<file path="src/rtl/fetch_stage_if.sv">
// Instruction-memory bus between the fetch stage and an asynchronous ROM.
// The master drives the word address; the slave returns the word at that address in the same cycle.
interface fetch_stage_if;
  logic [15:0] imem_addr;
  logic [15:0] imem_rdata;

  modport master (output imem_addr, input  imem_rdata);
  modport slave  (input  imem_addr, output imem_rdata);
endinterface

</file>
<file path="src/rtl/fetch_stage.sv">
// Instruction fetch stage: word-addressed PC, IF/ID register, and a RUN/HALT state machine.
// Redirects from EX flush IF/ID; load-use stalls from ID freeze the stage.
module fetch_stage #(
  parameter logic [15:0] RESET_PC    = 16'h0000,
  parameter logic [3:0]  HALT_OPCODE = 4'hF,
  parameter logic [15:0] NOP_INST    = 16'h0000
) (
  input  logic          clk,
  input  logic          rst,
  input  logic          stall,
  input  logic          redirect,
  input  logic [15:0]   redirect_pc,
  fetch_stage_if.master imem,
  output logic [15:0]   pc,
  output logic [15:0]   next_pc,
  output logic [15:0]   inst_id,
  output logic [15:0]   next_pc_id,
  output logic          valid_id,
  output logic          halted,
  output logic [15:0]   fetch_count
);

  typedef enum logic {RUN, HALT} state_t;

  state_t state;
  state_t state_nx;
  logic   is_halt;
  logic   advance;

  assign imem.imem_addr = pc;
  assign next_pc        = pc + 16'd1;
  assign is_halt        = (imem.imem_rdata[15:12] == HALT_OPCODE);
  assign advance        = (state == RUN) && !redirect && !stall;

  always_ff @(posedge clk) begin
    if (rst) state <= RUN;
    else     state <= state_nx;
  end

  always_comb begin
    state_nx = state;
    if (redirect)
      state_nx = RUN;
    else if (advance && is_halt)
      state_nx = HALT;
  end

  always_comb begin
    halted = (state == HALT);
  end

  // IF -> ID boundary
  always_ff @(posedge clk) begin
    if (rst) begin
      pc          <= RESET_PC;
      inst_id     <= NOP_INST;
      next_pc_id  <= 16'h0000;
      valid_id    <= 1'b0;
      fetch_count <= 16'h0000;
    end else if (redirect) begin
      pc       <= redirect_pc;
      inst_id  <= NOP_INST;
      valid_id <= 1'b0;
    end else if (state == HALT) begin
      inst_id  <= NOP_INST;
      valid_id <= 1'b0;
    end else if (!stall) begin
      // A halt word is still delivered, but the PC parks on it.
      pc          <= is_halt ? pc : next_pc;
      inst_id     <= imem.imem_rdata;
      next_pc_id  <= next_pc;
      valid_id    <= 1'b1;
      fetch_count <= fetch_count + 16'd1;
    end
  end

endmodule
</file>
<file path="src/flat_wrapper.sv">
// flat-port wrapper written by rule: the top's interface ports become plain ports
module fetch_stage_flat 
#(
  parameter logic [15:0] RESET_PC    = 16'h0000,
  parameter logic [3:0]  HALT_OPCODE = 4'hF,
  parameter logic [15:0] NOP_INST    = 16'h0000
)
  (clk, rst, stall, redirect, redirect_pc, pc, next_pc, inst_id, next_pc_id, valid_id, halted, fetch_count, imem_imem_addr, imem_imem_rdata);
  fetch_stage_if imem_i ();
  input  logic clk;
  input  logic rst;
  input  logic stall;
  input  logic redirect;
  input  logic [15:0] redirect_pc;
  output logic [15:0] pc;
  output logic [15:0] next_pc;
  output logic [15:0] inst_id;
  output logic [15:0] next_pc_id;
  output logic valid_id;
  output logic halted;
  output logic [15:0] fetch_count;
  output wire logic [$bits(imem_i.imem_addr)-1:0] imem_imem_addr;
  input wire logic [$bits(imem_i.imem_rdata)-1:0] imem_imem_rdata;
  assign imem_imem_addr = imem_i.imem_addr;
  assign imem_i.imem_rdata = imem_imem_rdata;
  fetch_stage #(.RESET_PC(RESET_PC), .HALT_OPCODE(HALT_OPCODE), .NOP_INST(NOP_INST)) u_core (.clk(clk), .rst(rst), .stall(stall), .redirect(redirect), .redirect_pc(redirect_pc), .imem(imem_i), .pc(pc), .next_pc(next_pc), .inst_id(inst_id), .next_pc_id(next_pc_id), .valid_id(valid_id), .halted(halted), .fetch_count(fetch_count));
endmodule
</file>
<file path="config.mk">
export PLATFORM = ihp-sg13g2
export DESIGN_NAME = fetch_stage_flat
export DESIGN_NICKNAME = d
export VERILOG_FILES = /design/src/rtl/fetch_stage_if.sv /design/src/rtl/fetch_stage.sv /design/src/flat_wrapper.sv
export SDC_FILE = /design/constraint.sdc
export NUM_CORES = 1
export LEC_CHECK = 0
export ABC_AREA = 1
export BUFFER_PORTS_ARGS = -buffer_cell sg13g2_buf_2
export CAP_MARGIN = 20
export CELL_PAD_IN_SITES_DETAIL_PLACEMENT = 1
export CELL_PAD_IN_SITES_GLOBAL_PLACEMENT = 2
export CORE_MARGIN = 20
export CORE_UTILIZATION = 31
export CTS_CLUSTER_DIAMETER = 50
export CTS_CLUSTER_SIZE = 7
export DETAILED_ROUTE_END_ITERATION = 7
export GPL_ROUTABILITY_DRIVEN = 0
export PLACE_DENSITY = 0.83
export SETUP_SLACK_MARGIN = 0.15
export SLEW_MARGIN = 20
export SYNTH_ARGS = -nofsm -noshare
export SYNTH_HDL_FRONTEND = slang
export SYNTH_SLANG_ARGS = --single-unit
</file>
<file path="constraint.sdc">
create_clock -name clk -period 2 [get_ports clk]
set_clock_uncertainty 0.05 [all_clocks]
set_input_delay 0.4 -clock clk [delete_from_list [all_inputs] [get_ports clk]]
set_output_delay 0.4 -clock clk [all_outputs]
set_load 0.05 [all_outputs]
</file>
# [After elaboration in Yosys (flattened, before gate mapping)]
# Index checks and enable logic that the tools add are counted.
[totals] ff_bits=66 output_inout_bits=98 elab_cells=28
[classes] addsub=2 eq_ne=4 mux=4 bitwise=3 reduce_logical=9
[ops] cell="two-way mux 16 bit" count=4
[ops] cell="adder 16 x 1 -> 16 bit (second input constant)" count=2
[ops] cell="AND reduction 3 bit" count=2
[ops] cell="== test 4 bit (second input constant)" count=1
[ops] cell="inequality test 2 bit (second input constant)" count=2
[ops] cell="logical AND 1 bit" count=3
[ops] cell="inverter 1 bit" count=3
[ops] cell="OR reduction 3 bit" count=1
[ops] cell="zero test 1 bit" count=2
[ops] cell="inequality test 2 x 1 -> 1 bit (second input constant)" count=1
[ops] cell="OR reduction 2 bit" count=1

# [Longest topological paths before layout]
# Gate-level depths: netlist (run 1).
[logic_depth] word_depth=5 mapped_depth=14 depth_no_buf=13

# [Worst setup path before layout (run 1)]
# Ideal clock, no wire load.
[synth_path] path_kind="reg2out" startpoint="reg u_core.pc[0] (netlist: u_core.imem.imem_addr[0])" endpoint="out next_pc[14]" arrival_ns=1.785 required_time_ns=1.550 setup_slack_ns=-0.235 path_stages_with_launch=8 path_buffers=0 cell_sequence="dfrbpq_1 nand2_2 nor3_2 nand4_1 nor3_2 nand4_1 nor3_2 xor2_1"
[synth_between] elab_chain_cells=1
[synth_lines] item="from (decl)" line="fetch_stage.sv:14" rtl="output logic [15:0] pc,"
[synth_lines] item="from (signal assigned)" line="fetch_stage.sv:61" rtl="pc <= redirect_pc;"
[synth_lines] item="from (signal assigned)" line="fetch_stage.sv:69" rtl="pc <= is_halt ? pc : next_pc;"
[synth_lines] item="adder 16 x 1 -> 16 bit" line="fetch_stage.sv:31" rtl="assign next_pc = pc + 16'd1;"
[synth_lines] item="to (decl)" line="flat_wrapper.sv:16" rtl="output logic [15:0] next_pc;"
# No other way between the ends.

# [Final worst setup path (run 1)]
[layout_path] startpoint="reg u_core.pc[2] (netlist: u_core.imem.imem_addr[2])" endpoint="out next_pc[14]"
# Same word-level chain as after synthesis.

==> results.sh, run 1 <==
export IMPL_fin_nets=663
export IMPL_status="complete, but fails checks"
export IMPL_synth_comb_area_leader="simple AND/OR/NAND/NOR gates"
export IMPL_gr_usage_metal4_pct=0.0733
export IMPL_grt_ovfl_total=0
export IMPL_num_rows=35
export IMPL_cap_violations=0
export IMPL_yosys_area_share_simple_pct=19.0
export IMPL_fin_util_pct=47.2
export IMPL_fin_hold_ws_ns=0.197
export IMPL_report_final_slew_viol_count=0
export IMPL_setup_ws_ns=-0.162
export IMPL_die_width_um=177
export IMPL_layout_common_cells="130 x buf_2, 66 x buf_1, 66 x tiehi, 62 x dfrbpq_1, 52 x inv_1"
export IMPL_synth_seq_area_share_pct=55.9
export IMPL_min_period_ns=2.16
export IMPL_cts_hold_buf=0
export IMPL_p_leak_uw=0.572
export IMPL_syn_to_final_growth_pct=47.3
export IMPL_critPathKind="register to output pin"
export IMPL_use_metal3_pct=11.4
export IMPL_worstPathRequired_ns=1.55
export IMPL_clk_pin_slew_ns=0.03
export IMPL_portBuffers=133
export IMPL_hold_violations=0
export IMPL_crit_chain="inv_1 -> nor3_2 -> nand4_1 -> nor3_2 -> nand4_1 -> nor3_2 -> buf_2 -> xor2_1 -> buf_8"
export IMPL_end_kind="output pin"
export IMPL_max_freq_mhz=463
export IMPL_synthXorXnorAreaFrac_pct=2.51
export IMPL_num_fill_cells=1337
export IMPL_cts_tree="built"
export IMPL_grt_max_degree=17
export IMPL_crit_fanout=3
export IMPL_use_metal2_pct=17.6
export IMPL_drtPass1Iterations=4
export IMPL_busiest_layer="Metal2"
export IMPL_slew_headroom_pct=82.7
export IMPL_worst_pin_slew_ns=0.435
export IMPL_setup_viol=11
export IMPL_core_um2=18000
export IMPL_worstPathArrival_ns=1.71
export IMPL_drive_gt1_share_pct=30.3
export IMPL_netlist_area_um2=5790
export IMPL_pwr_density_cell_nw_per_um2=390
export IMPL_grt_pass1_wl_um=24400
export IMPL_die_area_um2=31200
export IMPL_synth_compound_area_share_pct=13.9
export IMPL_yosys_most_used_dff="dfrbpq_1"
export IMPL_antenna_cells=0
export IMPL_hpwl_um=12300
export IMPL_setup_tns_ns=-1.00
export IMPL_initial_core_util_pct=32.1
export IMPL_synth_seq_cells=66
export IMPL_fin_crit_sh_pct=108
export IMPL_hold_class="input pin to register"
export IMPL_via_count=3143
export IMPL_first_global_vias=3443
export IMPL_violations="max-fanout violations, negative setup slack"
export IMPL_wl_um=16100
export IMPL_crit_path_max_incr_delay_ns=0.19
export IMPL_synth_distinct_cells=28
export IMPL_die_h_um=177
export IMPL_antenna_found_initial=0
export IMPL_crit_family="simple AND/OR/NAND/NOR gates"
export IMPL_synth_mux_area_share_pct=0
export IMPL_netlist_instances=368
export IMPL_crit_slowest_cell="dfrbpq_2"
export IMPL_drt_wirelength_per_cell_um=25.2
export IMPL_clk_path_buf_depth=2
export IMPL_htreeDepth=4
export IMPL_drv_fanout=1
export IMPL_vias_per_cell=4.91
export IMPL_rsz0062_at_grt="true"
export IMPL_tap_cells=0
export IMPL_gr_usage_all_layers_pct=7.08
export IMPL_clock_sinks=66
export IMPL_clockRootBuffer="buf_4"
export IMPL_synth_avg_cell_area_um2=15.7
export IMPL_peakVddDrop_mv=2.91
export IMPL_final_common_cell="buf_2"
export IMPL_clock_latency_ns=0.33
export IMPL_io_pins=134
export IMPL_numCtsBuffers=17
export IMPL_start_kind="register"
export IMPL_drtIter0Drc=104
export IMPL_worstPathBufferInverterCount=3
export IMPL_drc_errors=0
export IMPL_ant_nets=0
export IMPL_ys_warn_count=1
export IMPL_crit_top_cell="nor3_2"
==> flip-flops by register name, summed over array words and instances (netlist names) <==
name	flops
u_core.fetch_count	16
u_core.valid_id	1
u_core.next_pc_id	16
u_core.halted	1
u_core.imem.imem_addr	16
u_core.inst_id	16
==> synth_stat cells (5+ instances only) <==
| library cell | number | share of area (%) |
|---|---|---|
| o21ai_1 | 18 | 2.8 |
| xor2_1 | 5 | 1.3 |
| and2_1 | 5 | 0.78 |
| xnor2_1 | 5 | 1.3 |
| nor2_1 | 21 | 2.6 |
| nand2_1 | 56 | 7.0 |
| dfrbpq_1 | 66 | 56 |
| buf_1 | 32 | 4.0 |
| a21oi_1 | 50 | 7.8 |
| nor3_1 | 17 | 2.7 |
| inv_1 | 42 | 4.0 |
| a22oi_1 | 16 | 3.0 |
| nand3_1 | 8 | 1.3 |
==> layer usage <==
layer	routed length [µm]	up-vias	share of wire [%]
Metal4	230	0	1.4
Metal2	8690	1392	54
Metal3	7220	39	45
Metal1	-	1712	-
Metal5	0	-	0
==> stage by stage <==
step	setup slack (ns)	total power, µW	area, µm²	cells
after floorplan	-0.118	2140	6280	433
after global placement	0.0852	2260	7480	563
after detailed placement	-0.00259	2270	7480	563
after CTS	-0.191	3350	8280	617
after global routing	-0.343	3460	8520	640
final	-0.162	3330	8520	640
==> path summary, 6_finish.rpt <==
path	start	end	slack [ns]	cells past startpoint
max	u_core.imem.imem_addr[2]	next_pc[14]	-0.16	9
min	imem_imem_rdata[9]	u_core.inst_id[9]	0.20	3
max reg2reg	u_core.imem.imem_addr[2]	u_core.imem.imem_addr[14]	0.32	11
min reg2reg	u_core.valid_id	u_core.valid_id	0.25	2
==> power by group <==
part | total, µW | switching [µW] | internal [µW]
sequential | 1870 | 26.2 | 1850
clock | 1040 | 409 | 629
combinational | 415 | 283 | 133
total | 3330 | 718 | 2610
==> tightest hold or removal path: stages <==
cell	delay (ns)
buf_2	0.06
nand2_1	0.03
a21oi_1	0.05
==> final cells by class <==
type | instances | area [µm²] | area share, %
clock inverters | 14 | 76.2 | 0.894
multi-input cells | 224 | 2090 | 24.5
inverters | 43 | 250 | 2.94
tie cells | 66 | 479 | 5.62
flip-flops and latches | 66 | 3240 | 38.0
clock buffers | 18 | 399 | 4.68
repair buffers | 209 | 1980 | 23.3
==> kinds of logic (layout without fill, tap and decap cells) <==
| logic type | count (synthesis) | count (layout) |
|---|---|---|
| and+or+nand+nor | 129 | 129 |
| other | 1 | 66 |
| xor gates and xnor gates | 10 | 10 |
| DFF | 66 | 66 |
| buffers and inverters | 77 | 284 |
| AOI/OAI and AO/OA | 85 | 85 |
==> what timing repair did <==
action / CTS / global route
endpoints found under the setup margin: 8 / 15
pin swaps: 4 / 7
setup buffers: 22 / 23
resized for setup: 24 / 19
Power figures use the tool's default switching activity.
==> inputs of run 2 (changes only) <==
Settings changed: CELL_PAD_IN_SITES_DETAIL_PLACEMENT 1 to not set, CELL_PAD_IN_SITES_GLOBAL_PLACEMENT 2 to not set, CORE_UTILIZATION 31 to 45, PLACE_DENSITY 0.83 to 0.78.
Clock period 2 ns to 1.8 ns, I/O delays scaled along.
==> run 2 against run 1 <==
Net effect: the flow still finishes with violations (max-fanout violations, negative setup slack); first-iteration DRC count rose to 2.6 times the previous value; critical path depth rose by 1; register-to-register slack got worse by 0.65 ns; global-route usage rose by 1.2 points; cell count rose by 2.5%; clock power rose by 9%; non-clock buffer count rose by 16; via count rose by 6.8%; sequential cell count did not move; die area fell by 25%; sequential share of layout area fell by 0.83 points; hold slack got worse by 0.057 ns; largest cell class unchanged; largest power group unchanged.
==> results.sh, run 2 (synthesized netlist as in run 1, its figures left out) <==
export IMPL_status="complete, but fails checks"
export IMPL_violations="max-fanout violations, negative setup slack"
export IMPL_fin_hold_ws_ns=0.139
export IMPL_cts_tree="built"
export IMPL_drtIter0Drc=266
export IMPL_dp_cells=567
export IMPL_setup_ws_ns=-0.353
export IMPL_peakVddDrop_mv=5.31
export IMPL_drv_fanout=1
export IMPL_gr_usage_all_layers_pct=8.25
export IMPL_setup_viol=9
export IMPL_antenna_cells=0
export IMPL_drt_wirelength_per_cell_um=23.4
export IMPL_crit_path_max_incr_delay_ns=0.20
export IMPL_ant_nets=0
export IMPL_final_common_cell="buf_2"
export IMPL_clock_sinks=66
export IMPL_critPathKind="register to output pin"
export IMPL_hold_violations=0
export IMPL_p_leak_uw=0.294
export IMPL_wl_um=15400
export IMPL_fin_crit_sh_pct=120
export IMPL_metal2_length_um=8150
export IMPL_max_freq_mhz=464
export IMPL_worst_pin_slew_ns=0.393
export IMPL_vias_per_cell=5.12
export IMPL_setup_tns_ns=-2.10
export IMPL_slew_headroom_pct=84.3
export IMPL_num_fill_cells=567
export IMPL_clockRootBuffer="buf_4"
export IMPL_drive_gt1_share_pct=32.3
export IMPL_seq_area_um2=3240
export IMPL_stdcell_area_um2=8710
export IMPL_postPlaceCellArea_um2=7540
export IMPL_antenna_found_initial=0
export IMPL_syn_to_final_growth_pct=50.6
export IMPL_layout_common_cells="134 x buf_2, 78 x buf_1, 66 x tiehi, 61 x dfrbpq_1, 52 x inv_1"
export IMPL_io_pins=134
export IMPL_worstPathRequired_ns=1.39
export IMPL_core_um2=12400
export IMPL_tap_cells=0
export IMPL_crit_fanout=4
export IMPL_worstPathArrival_ns=1.74
export IMPL_first_global_vias=3193
export IMPL_wl_metal3_um=6590
export IMPL_drtPass1Iterations=4
export IMPL_num_rows=29
export IMPL_multiInputGateArea_um2=2140
export IMPL_hold_class="input pin to register"
export IMPL_cts_hold_buf=0
export IMPL_crit_slowest_cell="nor3_2"
export IMPL_hpwl_um=11300
export IMPL_numCtsBuffers=17
export IMPL_initial_core_util_pct=46.8
export IMPL_start_kind="register"
export IMPL_clk_path_buf_depth=2
export IMPL_rsz0062_at_grt="true"
export IMPL_report_final_slew_viol_count=0
export IMPL_crit_chain="nand2_2 -> nor3_2 -> nand4_1 -> nor3_2 -> nand4_1 -> nor3_2 -> nand3_1 -> nand2_2 -> inv_4 -> buf_8"
export IMPL_die_area_um2=23500
export IMPL_portBuffers=133
export IMPL_drc_errors=0
export IMPL_die_h_um=153
export IMPL_cap_violations=0
export IMPL_pwr_density_cell_nw_per_um2=423
export IMPL_wl_metal4_um=636
export IMPL_fin_nets=679
export IMPL_clock_latency_ns=0.33
export IMPL_die_width_um=153
export IMPL_grt_max_degree=17
export IMPL_instances_no_fill=656
export IMPL_grt_pass1_wl_um=21700
export IMPL_clk_pin_slew_ns=0.03
export IMPL_htreeDepth=4
export IMPL_min_period_ns=2.15
export IMPL_end_kind="output pin"
export IMPL_grt_ovfl_total=0
export IMPL_crit_top_cell="nor3_2"
export IMPL_via_count=3358
==> run 2: cell types whose count changed in the layout (fill, tap and decap cells not counted), moves of 3 or more <==
cell,before,now
buf_1,66,78
buf_2,130,134
buf_8,27,30
nand2_1,51,46
nand2_2,9,14
==> run 2: worst paths after layout <==
kind / slack [ns] / endpoint / cells past startpoint / start
min reg2reg: 0.25 / u_core.valid_id / 2 / u_core.valid_id
max: -0.35 / next_pc[15] / 10 / u_core.imem.imem_addr[1]
min: 0.14 / u_core.fetch_count[12] / 2 / rst
max reg2reg: -0.33 / u_core.next_pc_id[15] / 18 / u_core.imem.imem_addr[1]
==> run 2: power breakdown <==
group	internal, µW	total [µW]	switching [µW]
clock	698	1130	434
sequential	2050	2080	29.9
combinational	150	468	319
total	2900	3680	782
==> run 2: final cells by class <==
class	count	area share, %
tie	66	5.50
clock buffer	18	4.58
timing repair buffer	225	24.2
multi-input combinational	224	24.6
sequential	66	37.2
inverter	43	3.08
clock inverter	14	0.874
==> run 2: per-layer routing <==
layer	vias up	GRT usage, %	share of wire [%]
Metal1	1749	-	-
Metal2	1487	21.0	53
Metal3	122	12.9	43
Metal4	0	0	4.1
Metal5	-	0	0
==> run 2: through the flow <==
stage | power, µW | setup slack, ns | utilization [%]
floorplan | 2380 | -0.278 | -
global placement | 2510 | 0.0491 | 61.0
detailed placement | 2520 | -0.0465 | 61.0
CTS | 3680 | -0.346 | 66.9
global route | 3810 | -0.516 | 70.5
finish | 3680 | -0.353 | 70.5
==> run 2: repair_timing <==
action / in CTS / in global routing
endpoints found under the setup margin: 11 / 25
gates cloned: 0 / 0
pin swaps: 9 / 20
resized for setup: 24 / 31
setup buffers: 14 / 43
==> run 2: critical path, delay by kind of cell (launching register included) <==
family	cells	cell delay, ns
simple gates	8	1.11
flops	1	0.19
buf+inv	2	0.11
==> inputs of run 3 (changes only) <==
Settings changed: CORE_UTILIZATION 45 to 46, CTS_BUF_LIST set to sg13g2_buf_8, PLACE_DENSITY 0.78 to 0.8.
==> run 3 against run 2 <==
Net effect: the run still ends with max-fanout violations, negative setup slack unresolved; sequential power is essentially flat; register-to-register slack gained 0.48 ns; cell count shrank 2.6%; sequential cell count is the same; final area shrank 1.5%; clock power is essentially flat; clock-buffer cell count shrank 1; largest cell class unchanged; wire length shrank 1.7%; non-clock buffer count shrank 17; critical path depth shrank 1; combinational power shrank 2%; critical path type unchanged.
==> results.sh, run 3 (synthesized netlist as in run 1, its figures left out) <==
export IMPL_min_period_ns=1.99
export IMPL_ant_nets=0
export IMPL_instances_no_fill=639
export IMPL_die_width_um=152
export IMPL_pwr_share_clk_pct=31.4
export IMPL_antenna_cells=0
export IMPL_status="complete, but fails checks"
export IMPL_crit_fanout=4
export IMPL_seq_area_um2=3250
export IMPL_report_final_slew_viol_count=0
export IMPL_fin_hold_ws_ns=0.248
export IMPL_grt_pass1_wl_um=21900
export IMPL_cts_tree="built"
export IMPL_p_leak_uw=0.260
export IMPL_crit_family="simple AND/OR/NAND/NOR gates"
export IMPL_setup_viol=5
export IMPL_vias_per_cell=5.16
export IMPL_core_um2=11800
export IMPL_clk_pin_slew_ns=0.03
export IMPL_cp_startpoint="u_core.imem.imem_addr[1]"
export IMPL_drtPass1Iterations=4
export IMPL_clk_path_buf_depth=2
export IMPL_clock_sinks=66
export IMPL_intPower_uw=2910
export IMPL_htreeDepth=4
export IMPL_multiInputGateArea_um2=2140
export IMPL_drtIter0Drc=178
export IMPL_via_count=3299
export IMPL_drt_wirelength_per_cell_um=23.6
export IMPL_power_frac_comb_pct=12.4
export IMPL_hold_violations=0
export IMPL_cap_violations=0
export IMPL_pwr_share_seq_pct=56.2
export IMPL_clockRootBuffer="buf_8"
export IMPL_switching_share_pct=21.5
export IMPL_start_kind="register"
export IMPL_fin_nets=662
export IMPL_pwr_density_cell_nw_per_um2=432
export IMPL_fin_crit_sh_pct=111
export IMPL_num_rows=28
export IMPL_die_h_um=152
export IMPL_first_global_vias=3276
export IMPL_worstPathBufferInverterCount=2
export IMPL_portBuffers=133
export IMPL_max_freq_mhz=503
export IMPL_worst_pin_slew_ns=0.292
export IMPL_postPlaceCellArea_um2=7520
export IMPL_cts_hold_buf=0
export IMPL_hpwl_um=11600
export IMPL_tap_cells=0
export IMPL_peakVddDrop_mv=4.38
export IMPL_worstPathRequired_ns=1.39
export IMPL_numCtsBuffers=17
export IMPL_reg2reg_depth=11
export IMPL_r2r_end="u_core.imem.imem_addr[14]"
export IMPL_wl_metal3_um=6510
export IMPL_worstReg2RegStart="u_core.imem.imem_addr[1]"
export IMPL_wl_metal4_um=484
export IMPL_r2r_slack_ns=0.15
export IMPL_final_common_cell="buf_2"
export IMPL_clock_latency_ns=0.23
export IMPL_critPathKind="register to output pin"
export IMPL_hold_class="register to register"
export IMPL_slew_headroom_pct=88.4
export IMPL_crit_slowest_cell="dfrbpq_2"
export IMPL_layout_common_cells="130 x buf_2, 66 x tiehi, 64 x buf_1, 59 x dfrbpq_1, 48 x inv_1"
export IMPL_dp_cells=566
export IMPL_antenna_found_initial=0
export IMPL_gr_usage_all_layers_pct=8.43
export IMPL_syn_to_final_growth_pct=48.4
export IMPL_worstPathArrival_ns=1.58
export IMPL_drv_fanout=1
export IMPL_stdcell_area_um2=8580
export IMPL_power_switching_uw=796
export IMPL_io_pins=134
export IMPL_crit_top_cell="nor3_2"
export IMPL_drc_errors=0
export IMPL_initial_core_util_pct=48.9
export IMPL_grt_max_degree=17
export IMPL_setup_ws_ns=-0.190
export IMPL_crit_path_max_incr_delay_ns=0.19
export IMPL_metal2_length_um=8100
export IMPL_end_kind="output pin"
export IMPL_endpoint="next_pc[14]"
export IMPL_topRoutingLayerUsed="Metal5"
export IMPL_path_depth=9
export IMPL_rsz0062_at_grt="true"
export IMPL_wl_um=15100
export IMPL_grt_ovfl_total=0
export IMPL_violations="max-fanout violations, negative setup slack"
export IMPL_crit_chain="nand2_2 -> nor3_2 -> nand4_1 -> nor3_2 -> nand4_1 -> nor3_2 -> buf_1 -> xor2_1 -> buf_8"
export IMPL_drive_gt1_share_pct=33.3
export IMPL_die_area_um2=23200
export IMPL_num_fill_cells=561
run 3: cell count changes in the layout (fill, tap and decap cells not counted), sizes merged:
cell | previous run | this run
buf | 243 | 225
inv | 57 | 58
run 3: worst min-delay path, delay by kind of cell (launching register included):
| family | cells | cell delay, ns |
|---|---|---|
| flops | 1 | 0.17 |
| compound gates | 1 | 0.05 |
| buf+inv | 1 | 0.04 |
run 3: final cells by class:
class,count,share of cell area (%)
Sequential cell,66,37.8
Multi-Input combinational cell,224,25.0
Timing Repair Buffer,208,22.8
Tie cell,66,5.58
Clock buffer,17,4.67
Inverter,43,3.23
Clock inverter,15,0.951
run 3: how the worst min path moves through the flow:
stage | startpoint | endpoint | slack [ns] | depth (start not counted)
5_1_grt | imem_imem_rdata[4] | u_core.inst_id[4] | 0.24 | 3
3_5_place_dp | u_core.valid_id | u_core.valid_id | 0.24 | 2
4_1_cts | u_core.valid_id | u_core.valid_id | 0.25 | 2
2_1_floorplan | u_core.imem.imem_addr[0] | u_core.next_pc_id[0] | 0.34 | 1
3_3_place_gp | u_core.valid_id | u_core.valid_id | 0.23 | 2
6_report | u_core.valid_id | u_core.valid_id | 0.25 | 2
run 3: power groups by stage:
stage                     sequential (µW)  combinational [µW]  clock [µW]
final                                2080                 460        1160
after detailed placement             2100                 417           0
after global routing                 2090                 488        1240
after CTS                            2080                 441        1170
after global placement               2100                 412           0
after floorplan                      2190                 197           0
run 3: timing repair:
item / CTS / global route
pin swaps: 7 / 14
setup endpoints to repair: 8 / 16
gates resized for setup: 26 / 32
setup buffers: 12 / 29
run 3: through the flow:
stage          setup WS [ns]   TNS, ns  total power (µW)  util [%]
3_3_place_gp          0.0887         0              2510      63.5
4_1_cts               -0.181    -0.550              3690      69.6
3_5_place_dp        -0.00243  -0.00243              2520      63.5
5_1_grt               -0.313     -1.30              3810      72.5
6_report              -0.190    -0.710              3710      72.5
2_1_floorplan         -0.278    -0.831              2380         -
run 3: metal layers:
layer / GRT usage, % / vias up
Metal1: - / 1711
Metal2: 21.4 / 1502
Metal3: 13.2 / 83
Metal4: 0.157 / 3
Metal5: 0 / -
